This run uses the IHP SG13G2 PDK with a modified .lib file. The gates' delay, capacitance and power values were changed, so the results differ from those of the original IHP SG13G2. The other PDK files (.lef, .gds, wire RC) are unchanged.

## src/rtl/sva_pkg.sv

```systemverilog
// Shared types for the SVA checker and its verdict collector.
// Checker state codes, verdict/record kinds, collector FSM, record header.
package sva_pkg;

  typedef enum logic signed [31:0] {
    S0    = 0,
    SEND  = -1,
    SLAZY = -2,
    S1    = 1,
    S2    = 2
  } sva_fsm_t;

  typedef enum logic [1:0] {
    V_NONE    = 2'd0,
    V_PASS    = 2'd1,
    V_FAIL    = 2'd2,
    V_VACUOUS = 2'd3
  } verdict_t;

  typedef enum logic {
    K_FAIL = 1'b0,
    K_LAZY = 1'b1
  } rec_kind_t;

  typedef enum logic [1:0] {
    C_RUN,
    C_DRAIN,
    C_REPORT
  } col_state_t;

  // Width-independent part of a record; the CYC_W
  // wide start/cycle stamps are appended by the user.
  typedef struct packed {
    rec_kind_t   kind;
    logic [31:0] state;
  } sva_rec_t;

  function automatic verdict_t judge(
    input logic any_bad,
    input logic any_good
  );
    if (any_bad)
      return V_FAIL;
    else if (any_good)
      return V_PASS;
    else
      return V_VACUOUS;
  endfunction

endpackage

```

## src/rtl/sva_rec_fifo.sv

```systemverilog
// First-word-fall-through record FIFO, DEPTH a power of two.
// Ports: gclk/grst, clr, push/din, pop/dout, full, empty.
module sva_rec_fifo #(
  parameter int WIDTH = 8,
  parameter int DEPTH = 8
) (
  input  logic             gclk,
  input  logic             grst,
  input  logic             clr,
  input  logic             push,
  input  logic [WIDTH-1:0] din,
  input  logic             pop,
  output logic [WIDTH-1:0] dout,
  output logic             full,
  output logic             empty
);

  localparam int AW = $clog2(DEPTH);

  logic [AW:0]      wr_ptr;
  logic [AW:0]      rd_ptr;
  logic [WIDTH-1:0] mem [DEPTH];
  logic             do_push;
  logic             do_pop;

  assign empty = (wr_ptr == rd_ptr);
  assign full  = (wr_ptr[AW] != rd_ptr[AW]) &&
                 (wr_ptr[AW-1:0] == rd_ptr[AW-1:0]);

  assign do_pop  = pop && !empty && !clr;
  // A pop in the same cycle frees the slot for a push at full.
  assign do_push = push && !clr && (!full || do_pop);

  always_ff @(posedge gclk or posedge grst) begin
    if (grst) begin
      wr_ptr <= '0;
      rd_ptr <= '0;
    end else if (clr) begin
      wr_ptr <= '0;
      rd_ptr <= '0;
    end else begin
      if (do_push)
        wr_ptr <= wr_ptr + 1'b1;
      if (do_pop)
        rd_ptr <= rd_ptr + 1'b1;
    end
  end

  always_ff @(posedge gclk) begin
    if (do_push)
      mem[wr_ptr[AW-1:0]] <= din;
  end

  // Head is zero whenever nothing is queued.
  assign dout = empty ? '0 : mem[rd_ptr[AW-1:0]];

endmodule

```

## src/rtl/sva_verdict_collector.sv

```systemverilog
// Counts SVA checker outcomes, queues fail/lazy records, issues a final verdict.
// Ports: gclk/grst, in_* flags+context, eot, clr, rec_* stream, cnt_*, done, verdict.
module sva_verdict_collector
  import sva_pkg::*;
#(
  parameter int CYC_W    = 16,
  parameter int DEPTH    = 8,
  parameter int LOG_LAZY = 1
) (
  input  logic             gclk,
  input  logic             grst,
  input  logic             in_valid,
  input  logic             in_succ,
  input  logic             in_fail,
  input  logic             in_lazy,
  input  logic [31:0]      in_state,
  input  logic [CYC_W-1:0] in_start,
  input  logic             eot,
  input  logic             clr,
  output logic             rec_valid,
  input  logic             rec_ready,
  output logic             rec_kind,
  output logic [31:0]      rec_state,
  output logic [CYC_W-1:0] rec_start,
  output logic [CYC_W-1:0] rec_cycle,
  output logic [CYC_W-1:0] cnt_succ,
  output logic [CYC_W-1:0] cnt_fail,
  output logic [CYC_W-1:0] cnt_lazy,
  output logic [CYC_W-1:0] cnt_drop,
  output logic             done,
  output verdict_t         verdict
);

  localparam int REC_W = $bits(sva_rec_t) + 2 * CYC_W;

  col_state_t       state_q;
  col_state_t       state_d;
  logic [CYC_W-1:0] cycle;
  logic             run;
  logic             sample;
  logic             push;
  logic             pop;
  logic             drop;
  logic             full;
  logic             empty;
  sva_rec_t         hdr_in;
  sva_rec_t         hdr_out;
  logic [REC_W-1:0] fifo_din;
  logic [REC_W-1:0] fifo_dout;

  function automatic logic [CYC_W-1:0] sat_inc(
    input logic [CYC_W-1:0] v,
    input logic             en
  );
    return (en && (v != '1)) ? v + 1'b1 : v;
  endfunction

  assign run    = (state_q == C_RUN);
  assign sample = run && in_valid && !clr;
  assign push   = sample &&
                  (in_fail || (in_lazy && (LOG_LAZY != 0)));
  assign pop    = rec_valid && rec_ready;
  assign drop   = push && full && !pop;

  always_comb begin
    hdr_in       = '0;
    hdr_in.kind  = in_fail ? K_FAIL : K_LAZY;
    hdr_in.state = in_state;
  end

  assign fifo_din = {hdr_in, in_start, cycle};

  sva_rec_fifo #(
    .WIDTH (REC_W),
    .DEPTH (DEPTH)
  ) u_fifo (
    .gclk  (gclk),
    .grst  (grst),
    .clr   (clr),
    .push  (push),
    .din   (fifo_din),
    .pop   (pop),
    .dout  (fifo_dout),
    .full  (full),
    .empty (empty)
  );

  assign {hdr_out, rec_start, rec_cycle} = fifo_dout;
  assign rec_valid = !empty;
  assign rec_kind  = hdr_out.kind;
  assign rec_state = hdr_out.state;

  always_ff @(posedge gclk or posedge grst) begin
    if (grst) begin
      cycle    <= '0;
      cnt_succ <= '0;
      cnt_fail <= '0;
      cnt_lazy <= '0;
      cnt_drop <= '0;
    end else if (clr) begin
      cycle    <= '0;
      cnt_succ <= '0;
      cnt_fail <= '0;
      cnt_lazy <= '0;
      cnt_drop <= '0;
    end else begin
      cycle    <= cycle + 1'b1;
      cnt_succ <= sat_inc(cnt_succ, sample && in_succ);
      cnt_fail <= sat_inc(cnt_fail, sample && in_fail);
      cnt_lazy <= sat_inc(cnt_lazy, sample && in_lazy);
      cnt_drop <= sat_inc(cnt_drop, drop);
    end
  end

  always_ff @(posedge gclk or posedge grst) begin
    if (grst)
      state_q <= C_RUN;
    else if (clr)
      state_q <= C_RUN;
    else
      state_q <= state_d;
  end

  always_comb begin
    state_d = state_q;
    unique case (state_q)
      C_RUN:    if (eot) state_d = C_DRAIN;
      C_DRAIN:  if (empty) state_d = C_REPORT;
      C_REPORT: state_d = C_REPORT;
      default:  state_d = C_RUN;
    endcase
  end

  // Counters are frozen once in DRAIN, so the verdict
  // taken on the DRAIN->REPORT edge is final.
  always_ff @(posedge gclk or posedge grst) begin
    if (grst) begin
      done    <= 1'b0;
      verdict <= V_NONE;
    end else if (clr) begin
      done    <= 1'b0;
      verdict <= V_NONE;
    end else if (state_q == C_DRAIN && empty) begin
      done    <= 1'b1;
      verdict <= judge(
        (cnt_fail != '0) || (cnt_drop != '0),
        (cnt_succ != '0) || (cnt_lazy != '0));
    end
  end

endmodule
```

## config.mk

```make
export PLATFORM = ihp-sg13g2
export DESIGN_NAME = sva_verdict_collector
export DESIGN_NICKNAME = d
export VERILOG_FILES = /design/src/rtl/sva_pkg.sv /design/src/rtl/sva_rec_fifo.sv /design/src/rtl/sva_verdict_collector.sv
export SDC_FILE = /design/constraint.sdc
export NUM_CORES = 1
export LEC_CHECK = 0
export BUFFER_PORTS_ARGS = -buffer_cell sg13g2_buf_4
export CORE_ASPECT_RATIO = 0.6
export CORE_MARGIN = 22
export CORE_UTILIZATION = 25
export DETAILED_ROUTE_END_ITERATION = 7
export HOLD_SLACK_MARGIN = 0.03
export LIB_FILES = /design/modified/sg13g2_stdcell_typ_1p20V_25C.lib
export SLEW_MARGIN = 20
export SYNTH_ARGS = -nofsm -noshare
export SYNTH_HDL_FRONTEND = slang
export SYNTH_SLANG_ARGS = --single-unit
```

## constraint.sdc

```tcl
create_clock -name gclk -period 1.7 [get_ports gclk]
set_clock_uncertainty 0.15 [all_clocks]
set_input_delay 0.085 -clock gclk [delete_from_list [all_inputs] [get_ports gclk]]
set_output_delay 0.085 -clock gclk [all_outputs]
set_load 0.02 [all_outputs]
```

## ihp-sg13g2_excerpts/config.mk

```make
# Excerpt of ihp-sg13g2/config.mk
# A value set with ?= is a default, which the design's own settings replace.
export DONT_USE_CELLS += \
sg13g2_lgcp_1 \
sg13g2_sighold \
sg13g2_slgcp_1 \
sg13g2_dfrbp_2
export CORE_MARGIN ?= 17.5
export PLACE_DENSITY ?= 0.65
export MIN_ROUTING_LAYER    ?= Metal2
export MAX_ROUTING_LAYER    ?= Metal5
```

## ihp-sg13g2_excerpts/tech.lef

```lef
# Excerpt of ihp-sg13g2/lef/sg13g2_tech.lef
LAYER Metal1
  TYPE ROUTING ;
  DIRECTION HORIZONTAL ;
  PITCH 0.42 ;
  WIDTH 0.16 ;
END Metal1
LAYER Metal2
  TYPE ROUTING ;
  DIRECTION VERTICAL ;
  PITCH 0.48 ;
  WIDTH 0.20 ;
END Metal2
LAYER Metal3
  TYPE ROUTING ;
  DIRECTION HORIZONTAL ;
  PITCH 0.42 ;
  WIDTH 0.20 ;
END Metal3
LAYER Metal4
  TYPE ROUTING ;
  DIRECTION VERTICAL ;
  PITCH 0.48 ;
  WIDTH 0.20 ;
END Metal4
LAYER Metal5
  TYPE ROUTING ;
  DIRECTION HORIZONTAL ;
  PITCH 0.42 ;
  WIDTH 0.20 ;
END Metal5
# Excerpt of ihp-sg13g2/lef/sg13g2_stdcell.lef
SITE CoreSite
  CLASS CORE ;
  SIZE 0.48 BY 3.78 ;
END CoreSite
```

## ihp-sg13g2_excerpts/setRC.tcl

```tcl
# Excerpt of ihp-sg13g2/setRC.tcl
# Resistance in kohm and capacitance in pF, per um of wire. Final timing uses extracted values instead.
set_layer_rc -layer Metal2 -resistance 2.53519E-03 -capacitance 1.69121E-04
set_layer_rc -layer Metal3 -resistance 1.54329E-03 -capacitance 1.82832E-04
set_layer_rc -layer Metal4 -resistance 6.31424E-04 -capacitance 1.66454E-04
set_layer_rc -layer Metal5 -resistance 6.84051E-04 -capacitance 8.57431E-05
set_wire_rc -signal -resistance 2.07259E-03 -capacitance 1.73072E-04
set_wire_rc -clock -resistance 2.48603E-03 -capacitance 1.44812E-04
```

## ihp-sg13g2_excerpts/modified/cells.lib

```liberty
/* modified .lib (not the original values) */
/* Excerpt of the modified library that the flow read. Cells: for some kinds of gate, the type with
   the most total area after synthesis (run 1). It also covers part of the worst setup path after
   layout (run 1). Delay tables are given for some arcs of that path, cut to the rows and columns
   near its slews and loads. Of an arc's conditions, only those that set its delay on the path are
   kept. The other tables are samples, cut to their first index points. Other cells, attributes and
   tables are omitted. */
/* /design/modified/sg13g2_stdcell_typ_1p20V_25C.lib (modified) */
library (sg13g2_stdcell_typ_1p20V_25C) {
  delay_model : table_lookup;
  capacitive_load_unit (1,pf);
  leakage_power_unit : "1pW";
  time_unit : "1ns";
  voltage_unit : "1V";
  input_threshold_pct_fall : 50;
  input_threshold_pct_rise : 50;
  nom_voltage : 1.2;
  output_threshold_pct_fall : 50;
  output_threshold_pct_rise : 50;
  slew_lower_threshold_pct_fall : 20;
  slew_lower_threshold_pct_rise : 20;
  slew_upper_threshold_pct_fall : 80;
  slew_upper_threshold_pct_rise : 80;
  power_lut_template (POWER_7x7ds1) {
    variable_1 : input_transition_time;
    variable_2 : total_output_net_capacitance;
  }
  lu_table_template (TIMING_DELAY_7x7ds1) {
    variable_1 : input_net_transition;
    variable_2 : total_output_net_capacitance;
  }
  power_lut_template (passive_POWER_7x1ds1) {
    variable_1 : input_transition_time;
  }
  cell (sg13g2_a21oi_1) {
    area : 9.072;
    cell_leakage_power : 195.756;
    pin (Y) {
      direction : "output";
      function : "!((A1*A2)+B1)";
      timing () {
        related_pin : "B1";
        timing_sense : negative_unate;
        timing_type : combinational;
        when : "(A1 * !A2)";
        cell_rise (TIMING_DELAY_7x7ds1) {
          index_1 ("0.0186, 0.0966");
          index_2 ("0.001, 0.0234, 0.039");
          values ( \
            "0.0292062, 0.117402, 0.177184", \
            "0.047173, 0.140659, 0.200604" \
          );
        }
      }
    }
    pin (A1) {
      direction : "input";
      capacitance : 0.00355643;
      rise_capacitance : 0.00352339;
      fall_capacitance : 0.00358947;
    }
    pin (A2) {
      direction : "input";
      capacitance : 0.0035984;
      rise_capacitance : 0.00365307;
      fall_capacitance : 0.00354373;
    }
    pin (B1) {
      direction : "input";
      capacitance : 0.00339638;
      rise_capacitance : 0.00347958;
      fall_capacitance : 0.00331319;
    }
  }
  cell (sg13g2_and2_1) {
    area : 9.072;
    cell_leakage_power : 158.251;
    pin (X) {
      direction : "output";
      function : "(A*B)";
      timing () {
        related_pin : "A";
        timing_sense : positive_unate;
        timing_type : combinational;
        cell_rise (TIMING_DELAY_7x7ds1) {
          index_1 ("0.0186, 0.0966");
          index_2 ("0.001, 0.0234, 0.039");
          values ( \
            "0.0457453, 0.0932066, 0.123362", \
            "0.0679562, 0.116089, 0.146192" \
          );
        }
      }
    }
    pin (A) {
      direction : "input";
      capacitance : 0.0032799;
      rise_capacitance : 0.00328224;
      fall_capacitance : 0.00327755;
    }
    pin (B) {
      direction : "input";
      capacitance : 0.00327159;
      rise_capacitance : 0.00334045;
      fall_capacitance : 0.00320273;
    }
  }
  cell (sg13g2_buf_1) {
    area : 7.2576;
    cell_leakage_power : 142.309;
    pin (X) {
      direction : "output";
      function : "A";
      internal_power () {
        related_pin : "A";
        rise_power (POWER_7x7ds1) {
          index_1 ("0.0186, 0.0966, 0.174");
          index_2 ("0.001, 0.0234, 0.039");
          values ( \
            "0.00417153, 0.00447083, 0.00446314", \
            "0.00397343, 0.00421875, 0.00427481", \
            "0.00400116, 0.00418113, 0.00418742" \
          );
        }
      }
    }
    pin (A) {
      direction : "input";
      capacitance : 0.00287451;
      rise_capacitance : 0.00291177;
      fall_capacitance : 0.00283724;
    }
  }
  cell (sg13g2_buf_4) {
    area : 14.5152;
    pin (X) {
      direction : "output";
      function : "A";
      timing () {
        related_pin : "A";
        timing_sense : positive_unate;
        timing_type : combinational;
        cell_fall (TIMING_DELAY_7x7ds1) {
          index_1 ("0.0186, 0.0966, 0.174");
          index_2 ("0.001, 0.0936, 0.156");
          values ( \
            "0.0337201, 0.0683888, 0.0875119", \
            "0.0539164, 0.0891297, 0.108338", \
            "0.0672435, 0.103583, 0.122774" \
          );
        }
      }
    }
    pin (A) {
      direction : "input";
      capacitance : 0.00470173;
      rise_capacitance : 0.00490118;
      fall_capacitance : 0.00450229;
    }
  }
  cell (sg13g2_dfrbpq_1) {
    area : 48.9888;
    cell_leakage_power : 684.091;
    pin (Q) {
      direction : "output";
      function : "IQ";
      timing () {
        related_pin : "CLK";
        timing_sense : non_unate;
        timing_type : rising_edge;
        cell_rise (TIMING_DELAY_7x7ds1) {
          index_1 ("0.0186, 0.0966");
          index_2 ("0.001, 0.0234, 0.039");
          values ( \
            "0.0859716, 0.121856, 0.14568", \
            "0.106636, 0.142836, 0.166724" \
          );
        }
      }
    }
    pin (CLK) {
      direction : "input";
      capacitance : 0.00332362;
      rise_capacitance : 0.00356322;
      fall_capacitance : 0.00304408;
      internal_power () {
        rise_power (passive_POWER_7x1ds1) {
          index_1 ("0.0186, 0.0966, 0.174");
          values ( \
            "0.00729089, 0.00703593, 0.00705335" \
          );
        }
      }
    }
    pin (D) {
      direction : "input";
      capacitance : 0.00170354;
      rise_capacitance : 0.00169144;
      fall_capacitance : 0.00171566;
    }
    pin (RESET_B) {
      direction : "input";
      capacitance : 0.00610399;
      rise_capacitance : 0.00611591;
      fall_capacitance : 0.00609406;
    }
    ff (IQ,IQN) {
      clear : "RESET_B'";
      clocked_on : "CLK";
      next_state : "D";
    }
  }
  cell (sg13g2_inv_1) {
    area : 5.4432;
    cell_leakage_power : 119.076;
    pin (Y) {
      direction : "output";
      function : "!(A)";
      timing () {
        related_pin : "A";
        timing_sense : negative_unate;
        timing_type : combinational;
        cell_rise (TIMING_DELAY_7x7ds1) {
          index_1 ("0.0186, 0.0966, 0.174");
          index_2 ("0.001, 0.0234, 0.039");
          values ( \
            "0.0137783, 0.0568809, 0.0858518", \
            "0.0266884, 0.0853439, 0.115469", \
            "0.0331377, 0.10789, 0.141529" \
          );
        }
      }
    }
    pin (A) {
      direction : "input";
      capacitance : 0.00387106;
      rise_capacitance : 0.00394092;
      fall_capacitance : 0.00380121;
    }
  }
  cell (sg13g2_mux2_1) {
    area : 18.144;
    cell_leakage_power : 509.922;
    pin (X) {
      direction : "output";
      function : "(!S*A0)+(S*A1)";
      internal_power () {
        related_pin : "S";
        rise_power (POWER_7x7ds1) {
          index_1 ("0.0186, 0.0966, 0.174");
          index_2 ("0.001, 0.0234");
          values ( \
            "0.00853216, 0.00888993", \
            "0.0084463, 0.00878593", \
            "0.00841698, 0.00869005" \
          );
        }
      }
    }
    pin (A0) {
      direction : "input";
      capacitance : 0.00336447;
      rise_capacitance : 0.00341584;
      fall_capacitance : 0.00331308;
    }
    pin (A1) {
      direction : "input";
      capacitance : 0.00349038;
      rise_capacitance : 0.00354155;
      fall_capacitance : 0.00343921;
    }
    pin (S) {
      direction : "input";
      capacitance : 0.00611088;
      rise_capacitance : 0.00616687;
      fall_capacitance : 0.00605488;
    }
  }
  cell (sg13g2_mux4_1) {
    area : 38.1024;
    pin (X) {
      direction : "output";
      function : "(A0*(!S0*!S1))+(A1*(S0*!S1))+(A2*(!S0*S1))+(A3*(S0*S1))";
      timing () {
        related_pin : "S0";
        timing_sense : negative_unate;
        timing_type : combinational;
        when : "(A2 * !A3 * S1)";
        cell_fall (TIMING_DELAY_7x7ds1) {
          index_1 ("0.174, 0.3294");
          index_2 ("0.001, 0.0234, 0.039");
          values ( \
            "0.186973, 0.245088, 0.273813", \
            "0.213731, 0.271708, 0.300316" \
          );
        }
      }
    }
    pin (A0) {
      direction : "input";
      capacitance : 0.0033667;
      rise_capacitance : 0.00341931;
      fall_capacitance : 0.00331409;
    }
    pin (A1) {
      direction : "input";
      capacitance : 0.00333929;
      rise_capacitance : 0.00338867;
      fall_capacitance : 0.00328992;
    }
    pin (A2) {
      direction : "input";
      capacitance : 0.00336507;
      rise_capacitance : 0.00341559;
      fall_capacitance : 0.00331455;
    }
    pin (A3) {
      direction : "input";
      capacitance : 0.0034398;
      rise_capacitance : 0.0034889;
      fall_capacitance : 0.00339069;
    }
    pin (S0) {
      direction : "input";
      capacitance : 0.00998102;
      rise_capacitance : 0.0118951;
      fall_capacitance : 0.00806695;
    }
    pin (S1) {
      direction : "input";
      capacitance : 0.00607184;
      rise_capacitance : 0.00613869;
      fall_capacitance : 0.00600499;
    }
  }
  cell (sg13g2_nand4_1) {
    area : 10.8864;
    cell_leakage_power : 109.886;
    pin (Y) {
      direction : "output";
      function : "!(A*B*C*D)";
      timing () {
        related_pin : "A";
        timing_sense : negative_unate;
        timing_type : combinational;
        cell_rise (TIMING_DELAY_7x7ds1) {
          index_1 ("0.0186, 0.0966");
          index_2 ("0.001, 0.0234, 0.039");
          values ( \
            "0.0149899, 0.0499138, 0.073694", \
            "0.0288889, 0.0736989, 0.098197" \
          );
        }
      }
    }
    pin (A) {
      direction : "input";
      capacitance : 0.00292845;
      rise_capacitance : 0.00296052;
      fall_capacitance : 0.00289637;
    }
    pin (B) {
      direction : "input";
      capacitance : 0.00307055;
      rise_capacitance : 0.00316912;
      fall_capacitance : 0.00297196;
    }
    pin (C) {
      direction : "input";
      capacitance : 0.00308965;
      rise_capacitance : 0.00320119;
      fall_capacitance : 0.00297811;
    }
    pin (D) {
      direction : "input";
      capacitance : 0.00305933;
      rise_capacitance : 0.0031837;
      fall_capacitance : 0.00293497;
    }
  }
  cell (sg13g2_nor2_1) {
    area : 7.2576;
    cell_leakage_power : 97.8497;
    pin (Y) {
      direction : "output";
      function : "!(A+B)";
      timing () {
        related_pin : "B";
        timing_sense : negative_unate;
        timing_type : combinational;
        cell_fall (TIMING_DELAY_7x7ds1) {
          index_1 ("0.0966, 0.174");
          index_2 ("0.001, 0.0234");
          values ( \
            "0.0397408, 0.110199", \
            "0.0501801, 0.141824" \
          );
        }
      }
    }
    pin (A) {
      direction : "input";
      capacitance : 0.003588;
      rise_capacitance : 0.00355437;
      fall_capacitance : 0.00362163;
    }
    pin (B) {
      direction : "input";
      capacitance : 0.00344449;
      rise_capacitance : 0.00353147;
      fall_capacitance : 0.0033575;
    }
  }
  cell (sg13g2_nor2b_1) {
    area : 9.072;
    pin (Y) {
      direction : "output";
      function : "!(A+!B_N)";
      timing () {
        related_pin : "B_N";
        timing_sense : positive_unate;
        timing_type : combinational;
        cell_fall (TIMING_DELAY_7x7ds1) {
          index_1 ("0.0186, 0.0966");
          index_2 ("0.001, 0.0234");
          values ( \
            "0.0542144, 0.103885", \
            "0.0849379, 0.135695" \
          );
        }
      }
    }
    pin (A) {
      direction : "input";
      capacitance : 0.00344971;
      rise_capacitance : 0.00353691;
      fall_capacitance : 0.0033625;
    }
    pin (B_N) {
      direction : "input";
      capacitance : 0.0026738;
      rise_capacitance : 0.00270943;
      fall_capacitance : 0.00263817;
    }
  }
  cell (sg13g2_o21ai_1) {
    area : 9.072;
    cell_leakage_power : 201.358;
    pin (Y) {
      direction : "output";
      function : "!((A1+A2)*B1)";
      timing () {
        related_pin : "A1";
        timing_sense : negative_unate;
        timing_type : combinational;
        cell_rise (TIMING_DELAY_7x7ds1) {
          index_1 ("0.0186, 0.0966, 0.174");
          index_2 ("0.001, 0.0234, 0.039");
          values ( \
            "0.0534732, 0.178902, 0.264787", \
            "0.0762786, 0.204826, 0.290938", \
            "0.0911072, 0.227012, 0.313439" \
          );
        }
      }
    }
    pin (A1) {
      direction : "input";
      capacitance : 0.003911;
      rise_capacitance : 0.00401845;
      fall_capacitance : 0.00380355;
    }
    pin (A2) {
      direction : "input";
      capacitance : 0.0038751;
      rise_capacitance : 0.00409195;
      fall_capacitance : 0.00365825;
    }
    pin (B1) {
      direction : "input";
      capacitance : 0.00372317;
      rise_capacitance : 0.00382756;
      fall_capacitance : 0.00361878;
    }
  }
  cell (sg13g2_or3_1) {
    area : 12.7008;
    cell_leakage_power : 263.354;
    pin (X) {
      direction : "output";
      function : "(A+B+C)";
      timing () {
        related_pin : "A";
        timing_sense : positive_unate;
        timing_type : combinational;
        cell_rise (TIMING_DELAY_7x7ds1) {
          index_1 ("0.0186, 0.0966, 0.174");
          index_2 ("0.001, 0.0234");
          values ( \
            "0.0490629, 0.10047", \
            "0.0801359, 0.131843", \
            "0.101262, 0.153798" \
          );
        }
      }
    }
    pin (A) {
      direction : "input";
      capacitance : 0.00332061;
      rise_capacitance : 0.00333416;
      fall_capacitance : 0.00330708;
    }
    pin (B) {
      direction : "input";
      capacitance : 0.00323537;
      rise_capacitance : 0.00328241;
      fall_capacitance : 0.00318833;
    }
    pin (C) {
      direction : "input";
      capacitance : 0.00307594;
      rise_capacitance : 0.00319922;
      fall_capacitance : 0.00295268;
    }
  }
  cell (sg13g2_tiehi) {
    area : 7.2576;
    cell_leakage_power : 145.165;
    pin (L_HI) {
      direction : "output";
      function : "1";
    }
  }
  cell (sg13g2_xor2_1) {
    area : 14.5152;
    cell_leakage_power : 269.833;
    pin (X) {
      direction : "output";
      function : "(A^B)";
      timing () {
        related_pin : "A";
        timing_sense : non_unate;
        timing_type : combinational;
        cell_rise (TIMING_DELAY_7x7ds1) {
          index_1 ("0.0186, 0.0966");
          index_2 ("0.001, 0.0234");
          values ( \
            "0.0375848, 0.122027", \
            "0.0558973, 0.143211" \
          );
        }
      }
    }
    pin (A) {
      direction : "input";
      capacitance : 0.00700923;
      rise_capacitance : 0.00709265;
      fall_capacitance : 0.00692579;
    }
    pin (B) {
      direction : "input";
      capacitance : 0.00626544;
      rise_capacitance : 0.00636446;
      fall_capacitance : 0.00616643;
    }
  }
}
```

(results with the modified .lib)
Word-level counts from Yosys, hierarchy flattened
Memory sizes are Yosys's and may differ from the RTL's.
Cells that the tools add are included.
Storage, ports and cells
  register bits after elaboration: 93
  RAM bits: 520
  input port bits: 57
  output and inout bits: 133
  word-level logic and storage cells: 96
  memories: 1
Memories
  u_fifo.mem: depth 8, bits a word 65, rd ports 1, clocked after Yosys merged registers in 0, wr ports 1, line sva_rec_fifo.sv:22  | logic [WIDTH-1:0] mem [DEPTH];
Operators by class
  add/sub/neg operators: 7
  eq/ne operators: 11
  multiplexer cells: 27
  reductions and logical operators: 40
Operators by type and width (count)
  $mux W16: 9
  $add A16 B1 Y16 const B: 5
  $mux W65: 1
  $ne A16 B16 Y1 const B: 4
  $reduce_bool A16 Y1: 4
  $logic_and A1 B1 Y1: 19
  $mux W4: 4
  $mux W2: 7
  $reduce_bool A2 Y1: 7
  $add A4 B1 Y4 const B: 2
  $ne A3 B3 Y1 const B: 2
  $pmux W2 S3: 1
  $mux W1: 5
  $eq A4 B4 Y1: 1
  $logic_not A1 Y1: 4
  $logic_or A1 B1 Y1: 4
  $eq A3 B3 Y1: 1
  $eq A2 B1 Y1 const B: 1
  $eq A2 B2 Y1 const B: 1
  $logic_not A2 Y1: 1
  $reduce_and A2 Y1: 1
  $ne A1 B1 Y1: 1

Longest topological paths before layout
Gate-level depths: netlist (run 1).
  word-level depth: 9
  depth in mapped cells: 11
  depth with buffers taken out: 7

Modules after synthesis
A second synthesis (run 1) with hierarchy kept.
Second synthesis, totals
  cells, all modules: 2174
  area, all modules: 54098.0 um2
By module, submodules not included
  sva_rec_fifo: instances 1, cells an instance 1632, area an instance 45481.6 um2, seq. area each 25866.1 um2
  sva_verdict_collector: instances 1, cells an instance 542, area an instance 8616.4 um2, seq. area each 4164.0 um2

Worst setup path before layout (run 1)
OpenSTA, ideal clock, no wires.
  kind: reg2out
  start point: register u_fifo.rd_ptr[2]
  end point: output port rec_cycle[10]
  arrival time: 0.875 ns
  path slack: 0.590 ns
  stages on the path, launching flop included: 7
  buffers on the path: 3
  path through: dfrbpq_1 > buf_1 > buf_1 > buf_1 > mux4_1 > a21oi_1 > nor2_1
On the way
  longest elaborated chain between the ends: 2
  elaborated cells on any way between the ends: 3
  those cells by class: eq/ne: 1; mux: 1; memory: 1
Ends and longest elaborated chain
  from (decl): line sva_rec_fifo.sv:21  | logic [AW:0] rd_ptr;
  from (signal assigned): line sva_rec_fifo.sv:45  | rd_ptr <= rd_ptr + 1'b1;
  $mem_v2 Z8 W65 or $eq A4 B4 Y1 (tied branches)
  $mux W65 *: line sva_rec_fifo.sv:55  | assign dout = empty ? '0 : mem[rd_ptr[AW-1:0]];
  to (decl): line sva_verdict_collector.sv:25  | output logic [CYC_W-1:0] rec_cycle,
Mark *: on every way between the ends. The rest lies on a longest branch, timed or not.

Worst setup path in the final report (run 1)
  start point: register u_fifo.rd_ptr[2]
  end point: output port rec_start[12]
On the way
  longest elaborated chain between the ends: 2
  elaborated cells on any way between the ends: 3
  those cells by class: eq/ne: 1; mux: 1; memory: 1
Ends and longest elaborated chain
  $mem_v2 Z8 W65 or $eq A4 B4 Y1 (tied branches)
  $mux W65 *: line sva_rec_fifo.sv:55
  to (decl): line sva_verdict_collector.sv:24  | output logic [CYC_W-1:0] rec_start,
Marks and branches as above.

Cells and area after synthesis (run 1), for the excerpt's cell types
Instances and area
  dfrbpq_1: count 613, total area 30030.1 um2
  mux2_1: count 514, total area 9326.0 um2
  mux4_1: count 130, total area 4953.3 um2
  buf_1: count 169, total area 1226.5 um2
  nor2_1: count 138, total area 1001.5 um2
  a21oi_1: count 92, total area 834.6 um2
  nor2b_1: count 76, total area 689.5 um2
  o21ai_1: count 52, total area 471.7 um2
  xor2_1: count 27, total area 391.9 um2
  nand4_1: count 31, total area 337.5 um2
  inv_1: count 25, total area 136.1 um2
  and2_1: count 10, total area 90.7 um2
  buf_4: count 6, total area 87.1 um2
  or3_1: count 3, total area 38.1 um2
  tiehi: count 1, total area 7.3 um2
  types not in the excerpt (19): count 259, total area 2619.9 um2
  total: count 2146, total area 52241.9 um2

Cell delays on the worst setup path of the routed design (run 1)
With extracted wires. A load is pins plus wire; the timer also models wire resistance, so a delay can differ from the table's value at that load.
Start of the path
  kind: reg2out
  launch clock arrival: 0.1910 ns
Arc by arc
  dfrbpq_1: timing arc CLK to Q, edge in and out rise to rise, input wire delay 0.0000 ns, input slew 0.0143 ns, output load 0.0373 pF, arc delay 0.1416 ns
  buf_2: timing arc A to X, edge in and out rise to rise, input wire delay 0.0006 ns, input slew 0.0860 ns, output load 0.0728 pF, arc delay 0.1040 ns
  buf_2: timing arc A to X, edge in and out rise to rise, input wire delay 0.0023 ns, input slew 0.0837 ns, output load 0.0718 pF, arc delay 0.1028 ns
  buf_1: timing arc A to X, edge in and out rise to rise, input wire delay 0.0032 ns, input slew 0.0826 ns, output load 0.1276 pF, arc delay 0.2304 ns
  mux4_1: timing arc S0 to X, edge in and out rise to fall, input wire delay 0.0057 ns, input slew 0.2800 ns, output load 0.0068 pF, arc delay 0.2203 ns
  nor2b_1: timing arc B_N to Y, edge in and out fall to fall, input wire delay 0.0001 ns, input slew 0.0379 ns, output load 0.0058 pF, arc delay 0.0725 ns
  a21oi_1: timing arc B1 to Y, edge in and out fall to rise, input wire delay 0.0001 ns, input slew 0.0353 ns, output load 0.0202 pF, arc delay 0.1095 ns
  nor2_1: timing arc B to Y, edge in and out rise to fall, input wire delay 0.0006 ns, input slew 0.1245 ns, output load 0.0060 pF, arc delay 0.0609 ns
  buf_4: timing arc A to X, edge in and out fall to fall, input wire delay 0.0001 ns, input slew 0.0404 ns, output load 0.0247 pF, arc delay 0.0481 ns
At the end point
  arrival time: 1.2941 ns
  data required time: 1.4650 ns
  path slack: 0.1709 ns

(results with the modified .lib)
==> results.py, run 1 <==
metrics = {
    "setup_path": {
        "reg2reg_from": "state_q[1]",
        "rr_worst_depth": 7,
        "rr_endpoint": "cnt_drop[11]",
        "cpMostUsedCell": "buf_2",
        "worst-path-buf-inv": 4,
        "ff2ff_setup_slack_ps": 340,
        "slowest_stage": "buf_1",
        "worstPathRequired_ps": 1460,
        "cp.arrival_ps": 1290,
        "start_kind": "register",
        "critPathMaxStageDelay_ps": 230,
        "endpoint_kind": "output port",
        "crit_family": "buffers and inverters",
        "crit_chain": "buf_2, buf_2, buf_1, mux4_1, nor2b_1, a21oi_1, nor2_1, buf_4",
        "critical_path_class": "register to output port",
        "cp_max_fo": 8,
    },
    "clock_network": {
        "clock_latency_ps": 190,
        "cts.path.max_buffers": 3,
        "cts_tree": "done",
        "cts-root-buf": "buf_16",
        "cts.clk_slew.worst_paths_ps": 10,
        "numCtsBuffers": 94,
        "postCtsSetupRepairBufs": 0,
        "htreeDepth": 4,
        "clock_sinks": 613,
    },
    "hold_path": {
        "whs_path_depth": 1,
        "hold_start": "u_fifo.mem[4][61]",
        "holdPathEnd": "u_fifo.mem[4][61]",
        "hp-class": "register to register",
    },
    "die": {
        "fp-row-count": 93,
        "core_area_sq_mm": 0.207,
        "tap_cells": 0,
        "ioPinCount": 190,
        "die_y_um": 398,
        "initial_core_util_pct": 25.2,
        "dieArea_sq_mm": 0.252,
        "die_x_um": 634,
    },
    "detailed_routing": {
        "drtAntennaViolNets": 0,
        "routed_wl_um": 103000,
        "avgRoutedWirePerCell_um": 33.8,
        "dr_total_vias": 17800,
        "drtIter0Drc": 620,
        "viasPerCell": 5.84,
        "post-route-drc-count": 0,
        "dr.pass1.iters": 5,
    },
    "logic_synthesis": {
        "synth_ff_type": "dfrbpq_1",
        "synth_common_cells": "dfrbpq_1, mux2_1, buf_1, nor2_1, mux4_1",
        "synth_top_area_cell": "dfrbpq_1",
        "synthTopCellsByArea": "dfrbpq_1, mux2_1, mux4_1",
        "synth_seq_cells": 613,
        "post-synth-top-count-cell": "dfrbpq_1",
        "synth_warnings": 1,
        "syn-cell-area_sq_mm": 0.0522,
        "postSynthCellCount": 2146,
        "synth_cell_types": 34,
        "synth.avg_cell_area_sq_um": 24.3,
        "yosysTopAreaCellShare_pct": 57.5,
        "synth_seq_area_share_pct": 57.5,
    },
    "cells_and_area": {
        "syn_to_final_growth_pct": 23.8,
        "n_fill_cell": 13100,
        "final_nets": 3096,
        "diodes": 0,
        "drive_gt1_share_pct": 11.1,
    },
    "global_routing": {
        "antenna_found_initial": 1,
        "grt_pass1_vias": 20300,
        "grt_pass1_wl_um": 154000,
        "grt_max_degree": 17,
        "grtUsageTotal_pct": 5.24,
        "grt-ovfl-total": 0,
    },
    "placed_design": {
        "place.detailed.hpwl_um": 77300,
        "portBuffers": 189,
        "place_congestion": 0.485,
    },
    "timing": {
        "tns_ps": 0,
        "period_share_pct": 89.9,
        "maxSlewViolCount": 0,
        "holdWs_ps": 36.0,
        "fin_crit_ps": 1530,
        "fmax_mhz": 654,
        "tightestPinTransition_ps": 389,
        "rsz0062_at_grt": "no",
        "slew_headroom_pct": 84.5,
        "drv_fanout": 1,
        "hold_viol": 0,
        "setup_viol": 0,
    },
    "power": {
        "power_leakage_nw": 22600,
        "power_density_mw_per_mm2": 455,
        "ir_drop_mv": 6.48,
    },
    "job": {
        "drv_cap": 0,
    },
    "status": {
        "outcome": "finished with violations",
        "violations": "fanout limit",
    },
}
==> metal layers <==
| layer | vias up | wire (um) | track usage, % | share of wire, % |
|---|---|---|---|---|
| Metal1 | 9505 | - | - | - |
| Metal2 | 8176 | 48500 | 10.8 | 47 |
| Metal3 | 85 | 53800 | 10.2 | 52 |
| Metal4 | 4 | 329 | 0.00326 | 0.32 |
| Metal5 | - | 21 | 0 | 0.020 |
==> metrics by stage <==
step           instance area (sq um)  util [%]  instances  total power, W  setup slack (ps)
2_1_floorplan                  56000         -       2665          0.0169               161
3_3_place_gp                   58600      28.2       2840          0.0180               286
3_5_place_dp                   58600      28.2       2840          0.0181               272
4_1_cts                        64700      31.2       3041          0.0296              70.6
5_1_grt                        64700      31.2       3041          0.0306              8.12
6_report                       64700      31.2       3041          0.0294               171
==> what timing repair did <==
item | 4_1_cts | 5_1_grt
endpoints found under the setup margin | 0 | 2
gates resized for setup | 0 | 1
endpoints found under the hold margin | 484 | 0
hold buffers | 103 | 0
==> report_power, final <==
part	total, W	switching [W]	internal (W)
logic	0.00362	0.00181	0.00181
registers	0.0145	0.000485	0.0140
clock network	0.0113	0.00518	0.00611
total	0.0294	0.00747	0.0219
==> area by class of cell <==
class	instances	area, sq um	share of cell area, %
Tie cell	520	3770	5.83
Multi-Input combinational cell	1260	20100	31.1
Sequential cell	613	30000	46.4
Timing Repair Buffer	525	6230	9.63
Inverter	25	136	0.210
Clock buffer	98	4420	6.84
==> worst max-delay path by stage <==
stage                                start       endpoint  slack, ps  depth (start not counted)
after floorplan                       grst    cnt_drop[0]        160                          1
after global placement                 clr   cnt_drop[11]        290                          8
after detailed placement               clr   cnt_drop[11]        270                          8
after CTS                 u_fifo.rd_ptr[1]   rec_start[7]         70                          9
after global routing      u_fifo.rd_ptr[0]  rec_state[16]          8                         10
final                     u_fifo.rd_ptr[2]  rec_start[12]        170                          8
==> kinds of logic (layout without fill, tap and decap cells) <==
kind of cell           count (synthesis)  count (layout)  synth area share [%]
flip-flops                           613             613                  57.5
other                                  1             520                0.0139
buffers and inverters                272             648                  4.05
XOR/XNOR                              46              46                  1.28
multiplexers                         644             644                  27.3
AND/OR/NAND/NOR                      412             412                  7.00
AO/OA/AOI/OAI                        158             158                  2.84
==> placed cells by master (no fill, tap or decap), drive strengths merged, types with 19 or more instances in the layout <==
cell         Yosys  final
nor2b           76     76
inv             25     25
tiehi            1    520
nand3           35     35
a21oi           94     94
xor2            27     27
nor3            24     24
mux2           514    514
nor4            23     23
nor2           139    139
xnor2           19     19
o21ai           52     52
dfrbpq         613    613
buf            247    520
nand4           31     31
mux4           130    130
nand2           45     45
dlygate4sd3      0    103
==> state kept, by name, summed over array words and instances, names as in the netlist <==
| signal | cells |
|---|---|
| done | 1 |
| verdict | 2 |
| cnt_succ | 16 |
| cnt_fail | 16 |
| cnt_drop | 16 |
| state_q | 2 |
| cnt_lazy | 16 |
| u_fifo.wr_ptr | 4 |
| cycle | 16 |
| u_fifo.rd_ptr | 4 |
| u_fifo.mem | 520 |
==> worst register-to-register path, stage delays in order, from the launching register on <==
cell and delay (ps):
dfrbpq_1 100, or2_1 150, nor2_1 190, nand4_1 290, nor2_1 180, buf_1 110
a21oi_1 60, o21ai_1 60
Power figures use the tool's default switching activity.
==> run 2, diff against run 1 <==
CELL_PAD_IN_SITES_DETAIL_PLACEMENT = 0   (was unset)
CELL_PAD_IN_SITES_GLOBAL_PLACEMENT = 1   (was unset)
PLACE_DENSITY_LB_ADDON = 0.1   (was unset)
(results with the modified .lib)
==> run 2 against run 1 <==
Compared with the run above: the flow still finishes with violations (fanout limit); design area grew 0.45%; die area is the same; power up 0.73%; sequential power about the same; maximum frequency shrank 0.83%; sequential cell count is the same; utilization grew 0.14 points; combinational power is 3% higher; critical path depth unchanged; worst setup slack worse by 13 ps; clock power about the same; first-iteration DRC count shrank 15%; largest cell class unchanged; highest routed layer unchanged.
==> results.py, run 2 (same netlist as run 1, synthesis figures left out) <==
metrics = {
    "status": {
        "outcome": "finished with violations",
        "violations": "fanout limit",
    },
    "clock_network": {
        "postCtsSetupRepairBufs": 0,
        "cts_tree": "done",
        "clock_latency_ps": 200,
        "cts-root-buf": "buf_16",
        "htreeDepth": 4,
        "clock_sinks": 613,
        "numCtsBuffers": 94,
        "cts.clk_slew.worst_paths_ps": 10,
        "cts.path.max_buffers": 3,
    },
    "cells_and_area": {
        "final_nets": 3109,
        "final_util_pct": 31.3,
        "largest_reg_flops": 520,
        "final_common_cell": "dfrbpq_1",
        "syn_to_final_growth_pct": 24.4,
        "layout.cells.most_common_list": "dfrbpq_1, tiehi, mux2_1",
        "diodes": 0,
        "fin_cells": 3054,
        "multi_input_area_sq_mm": 0.0201,
        "n_fill_cell": 13100,
        "regArea_sq_mm": 0.0300,
        "drive_gt1_share_pct": 11.1,
    },
    "placed_design": {
        "portBuffers": 189,
        "place.detailed.hpwl_um": 85000,
        "place_congestion": 0.482,
        "dp_cells": 2831,
    },
    "detailed_routing": {
        "avgRoutedWirePerCell_um": 37.6,
        "routed_wl_um": 115000,
        "drtAntennaViolNets": 0,
        "dr_total_vias": 17900,
        "drtIter0Drc": 527,
        "wl_metal4_um": 493,
        "wl_metal3_um": 60000,
        "dr.pass1.iters": 4,
        "top_layer_used": "Metal5",
        "viasPerCell": 5.88,
        "wl_metal2_um": 54500,
        "post-route-drc-count": 0,
    },
    "global_routing": {
        "grtUsageTotal_pct": 5.87,
        "grt_pass1_wl_um": 168000,
        "antenna_found_initial": 0,
        "grt-ovfl-total": 0,
        "grt_max_degree": 17,
        "grt_pass1_vias": 20400,
    },
    "timing": {
        "slew_headroom_pct": 84.2,
        "holdWs_ps": 35.0,
        "setup_viol": 0,
        "maxSlewViolCount": 0,
        "fin_crit_ps": 1540,
        "tns_ps": 0,
        "hold_viol": 0,
        "fmax_mhz": 649,
        "period_share_pct": 90.7,
        "drv_fanout": 1,
        "tightestPinTransition_ps": 397,
        "rsz0062_at_grt": "no",
    },
    "power": {
        "power_density_mw_per_mm2": 456,
        "ir_drop_mv": 9.91,
        "power_leakage_nw": 22500,
    },
    "die": {
        "dieArea_sq_mm": 0.252,
        "die_y_um": 398,
        "core_area_sq_mm": 0.207,
        "initial_core_util_pct": 25.2,
        "ioPinCount": 190,
        "fp-row-count": 93,
        "tap_cells": 0,
        "die_x_um": 634,
    },
    "setup_path": {
        "cp.arrival_ps": 1310,
        "critical_path_class": "register to output port",
        "cp_max_fo": 7,
        "ff2ff_setup_slack_ps": 230,
        "rr_worst_depth": 7,
        "start_kind": "register",
        "endpoint_kind": "output port",
        "worstPathRequired_ps": 1460,
    },
    "job": {
        "drv_cap": 0,
    },
    "hold_path": {
        "whs_path_depth": 2,
        "hp-class": "register to register",
    },
}
==> run 2: path summary, 6_finish.rpt <==
| path | startpoint | end |
|---|---|---|
| worst max-delay path | u_fifo.rd_ptr[2] | rec_start[10] |
| worst max register to register | state_q[1] | cnt_drop[12] |
| worst min-delay path | state_q[1] | state_q[1] |
| min in group asynchronous | grst | cnt_succ[5] |
| max in group asynchronous | grst | cycle[8] |
| worst min register to register | state_q[1] | state_q[1] |
==> run 2: power breakdown <==
| part | switching (W) | internal (W) |
|---|---|---|
| sequential | 0.000461 | 0.0140 |
| clock | 0.00529 | 0.00612 |
| combinational | 0.00192 | 0.00182 |
==> run 2: cell type report <==
| class | count | area share [%] |
|---|---|---|
| Clock buffer | 98 | 6.81 |
| Multi-Input combinational cell | 1260 | 30.9 |
| Timing Repair Buffer | 538 | 10.0 |
| Inverter | 25 | 0.209 |
| Tie cell | 520 | 5.81 |
| Sequential cell | 613 | 46.2 |
==> run 2: stage by stage <==
| stage | setup slack (ps) | total power (W) | area [sq um] |
|---|---|---|---|
| 2_1_floorplan | 161 | 0.0169 | 56000 |
| 3_3_place_gp | 200 | 0.0182 | 58500 |
| 3_5_place_dp | 195 | 0.0182 | 58500 |
| 4_1_cts | 22.2 | 0.0300 | 65000 |
| 5_1_grt | 3.50 | 0.0310 | 65000 |
| 6_report | 158 | 0.0296 | 65000 |
==> run 2: per-layer routing <==
layer | vias up | global-route usage (%)
Metal1 | 9546 | -
Metal2 | 8330 | 12.3
Metal3 | 65 | 11.2
Metal4 | 2 | 0.0343
Metal5 | - | 0
==> run 2: worst max-delay path, stage by stage (launching register included) <==
cell	delay, ps
dfrbpq_1	200
buf_1	120
buf_1	190
buf_2	150
mux4_1	190
nor2b_1	70
a21oi_1	80
nor2_1	60
buf_4	50
==> run 2: repair_timing <==
action	CTS	global route
endpoints found under the hold margin	484	0
cloned	0	0
resized for setup	3	2
setup endpoints to repair	8	2
hold buffers	125	0
==> run 3, diff against run 2 <==
CORE_ASPECT_RATIO = 0.9   (was 0.6)
(results with the modified .lib)
==> run 3 against run 2 <==
Compared with the run above: the flow still finishes with violations (fanout limit); wire length fell by 3.4%; global-route usage fell by 0.14 points; sequential cell count did not move; power fell by 0.44%; register-to-register slack improved by 30 ps; design area rose by 0.16%; count of clock-buffer cells in the layout did not move; die area fell by 0.50%; critical path type unchanged.
==> results.py, run 3 (same netlist as run 1, synthesis figures left out) <==
metrics = {
    "status": {
        "outcome": "finished with violations",
        "violations": "fanout limit",
    },
    "power": {
        "pwr-share-comb_pct": 12.5,
        "ir_drop_mv": 4.00,
        "clock_power_share_pct": 38.5,
        "p_sw_w": 0.00753,
        "power_leakage_nw": 22500,
        "swShare_pct": 25.6,
        "power_density_mw_per_mm2": 453,
        "intPower_w": 0.0219,
        "seqPwrFrac_pct": 49.0,
    },
    "clock_network": {
        "cts.clk_slew.worst_paths_ps": 10,
        "numCtsBuffers": 94,
        "clock_sinks": 613,
        "cts_tree": "done",
        "cts.path.max_buffers": 3,
        "cts-root-buf": "buf_16",
        "clock_latency_ps": 190,
        "postCtsSetupRepairBufs": 0,
        "htreeDepth": 4,
    },
    "cells_and_area": {
        "drive_gt1_share_pct": 11.6,
        "final_nets": 3115,
        "diodes": 0,
        "syn_to_final_growth_pct": 24.6,
        "layout.cells.most_common_list": "dfrbpq_1, tiehi, mux2_1",
        "final_common_cell": "dfrbpq_1",
        "largest_reg_flops": 520,
        "final_util_pct": 31.4,
    },
    "job": {
        "drv_cap": 0,
    },
    "detailed_routing": {
        "dr.pass1.iters": 4,
        "viasPerCell": 5.81,
        "post-route-drc-count": 0,
        "wl_metal2_um": 57400,
        "routed_wl_um": 111000,
        "dr_total_vias": 17800,
        "drtIter0Drc": 475,
        "avgRoutedWirePerCell_um": 36.3,
        "wl_metal4_um": 389,
        "wl_metal3_um": 53300,
        "drtAntennaViolNets": 0,
    },
    "timing": {
        "fin_ws_ps": 213,
        "tns_ps": 0,
        "setup_viol": 0,
        "fmax_mhz": 672,
        "period_share_pct": 87.5,
        "slew_headroom_pct": 83.9,
        "drv_fanout": 1,
        "maxSlewViolCount": 0,
        "hold_viol": 0,
        "fin_crit_ps": 1490,
        "tightestPinTransition_ps": 403,
        "rsz0062_at_grt": "no",
    },
    "setup_path": {
        "worst-path-buf-inv": 4,
        "endpoint_kind": "output port",
        "cp.arrival_ps": 1250,
        "slowest_stage": "buf_1",
        "critPathMaxStageDelay_ps": 190,
        "crit_chain": "buf_2, buf_1, buf_1, mux4_1, nor2b_1, a21oi_1, nor2_1, buf_4",
        "worstPathRequired_ps": 1460,
        "critical_path_class": "register to output port",
        "crit_family": "buffers and inverters",
        "ff2ff_setup_slack_ps": 260,
        "start_kind": "register",
        "cpMostUsedCell": "buf_1",
        "cp_max_fo": 8,
    },
    "die": {
        "tap_cells": 0,
        "initial_core_util_pct": 25.2,
        "die_y_um": 478,
        "dieArea_sq_mm": 0.251,
        "core_area_sq_mm": 0.207,
        "ioPinCount": 190,
        "die_x_um": 526,
        "fp-row-count": 114,
    },
    "global_routing": {
        "grt_pass1_wl_um": 165000,
        "grtUsageTotal_pct": 5.73,
        "grt_pass1_vias": 20400,
        "grt_max_degree": 17,
        "grt-ovfl-total": 0,
        "antenna_found_initial": 0,
    },
    "placed_design": {
        "portBuffers": 189,
        "pre_cts_ws_ps": 97.8,
        "place_congestion": 0.493,
        "place.detailed.hpwl_um": 81700,
    },
    "hold_path": {
        "hp-class": "register to register",
    },
}
## run 3: cell count changes in the layout (fill, tap and decap cells not counted), sizes merged
cell | before | now
dlygate4sd3 | 125 | 124
buf | 511 | 518
## run 3: metal layers
metal / track usage (%) / share of wire [%] / up-vias
Metal5: 0 / 0 / -
Metal4: 0 / 0.35 / 0
Metal3: 10.1 / 48 / 63
Metal2: 13.1 / 52 / 8122
Metal1: - / - / 9584
## run 3: metrics by stage
| stage | instances | power [W] | cell area (sq um) | hold WS [ps] |
|---|---|---|---|---|
| floorplan | 2665 | 0.0169 | 56000 | 0.103 |
| global placement | 2838 | 0.0182 | 58600 | 5.93 |
| detailed placement | 2838 | 0.0182 | 58600 | 9.45 |
| CTS | 3060 | 0.0299 | 65100 | 37.5 |
| global route | 3060 | 0.0308 | 65100 | 40.6 |
| finish | 3060 | 0.0295 | 65100 | 36.2 |
## run 3: repair_timing
item,in CTS,in global routing
hold buffers,124,0
endpoints found under the setup margin,0,16
resized for setup,0,10
endpoints found under the hold margin,482,0
## run 3: worst reg2reg max path, stage by stage (launching register included)
cell,delay [ps]
dfrbpq_1,170
xor2_1,100
nor3_2,60
a21oi_1,200
buf_1,80
nand4_1,230
buf_2,120
o21ai_1,70
dlygate4sd3_1,200
## run 3: layout make-up
type	instances	area [sq um]
clock buffers	98	4420
fillers	13200	142000
inverters	25	136
multi-input cells	1260	20100
flip-flops and latches	613	30000
tie cells	520	3770
repair buffers	544	6620
## run 3: power groups by stage
stage / Combinational, W / Clock [W] / Sequential, W
after floorplan: 0.00254 / 0 / 0.0143
after global placement: 0.00366 / 0 / 0.0145
after detailed placement: 0.00365 / 0 / 0.0145
after CTS: 0.00383 / 0.0116 / 0.0145
after global routing: 0.00414 / 0.0121 / 0.0145
final: 0.00369 / 0.0114 / 0.0144
## run 3: path summary, 6_finish.rpt
path                                endpoint              start  depth (start not counted)
min in group asynchronous       cnt_succ[12]               grst                          3
min reg2reg                u_fifo.mem[7][20]  u_fifo.mem[7][20]                          1
min                        u_fifo.mem[7][20]  u_fifo.mem[7][20]                          1
max                             rec_start[4]   u_fifo.rd_ptr[1]                          8
max reg2reg                u_fifo.mem[7][64]   u_fifo.rd_ptr[0]                          8
max in group asynchronous           cycle[6]               grst                          5
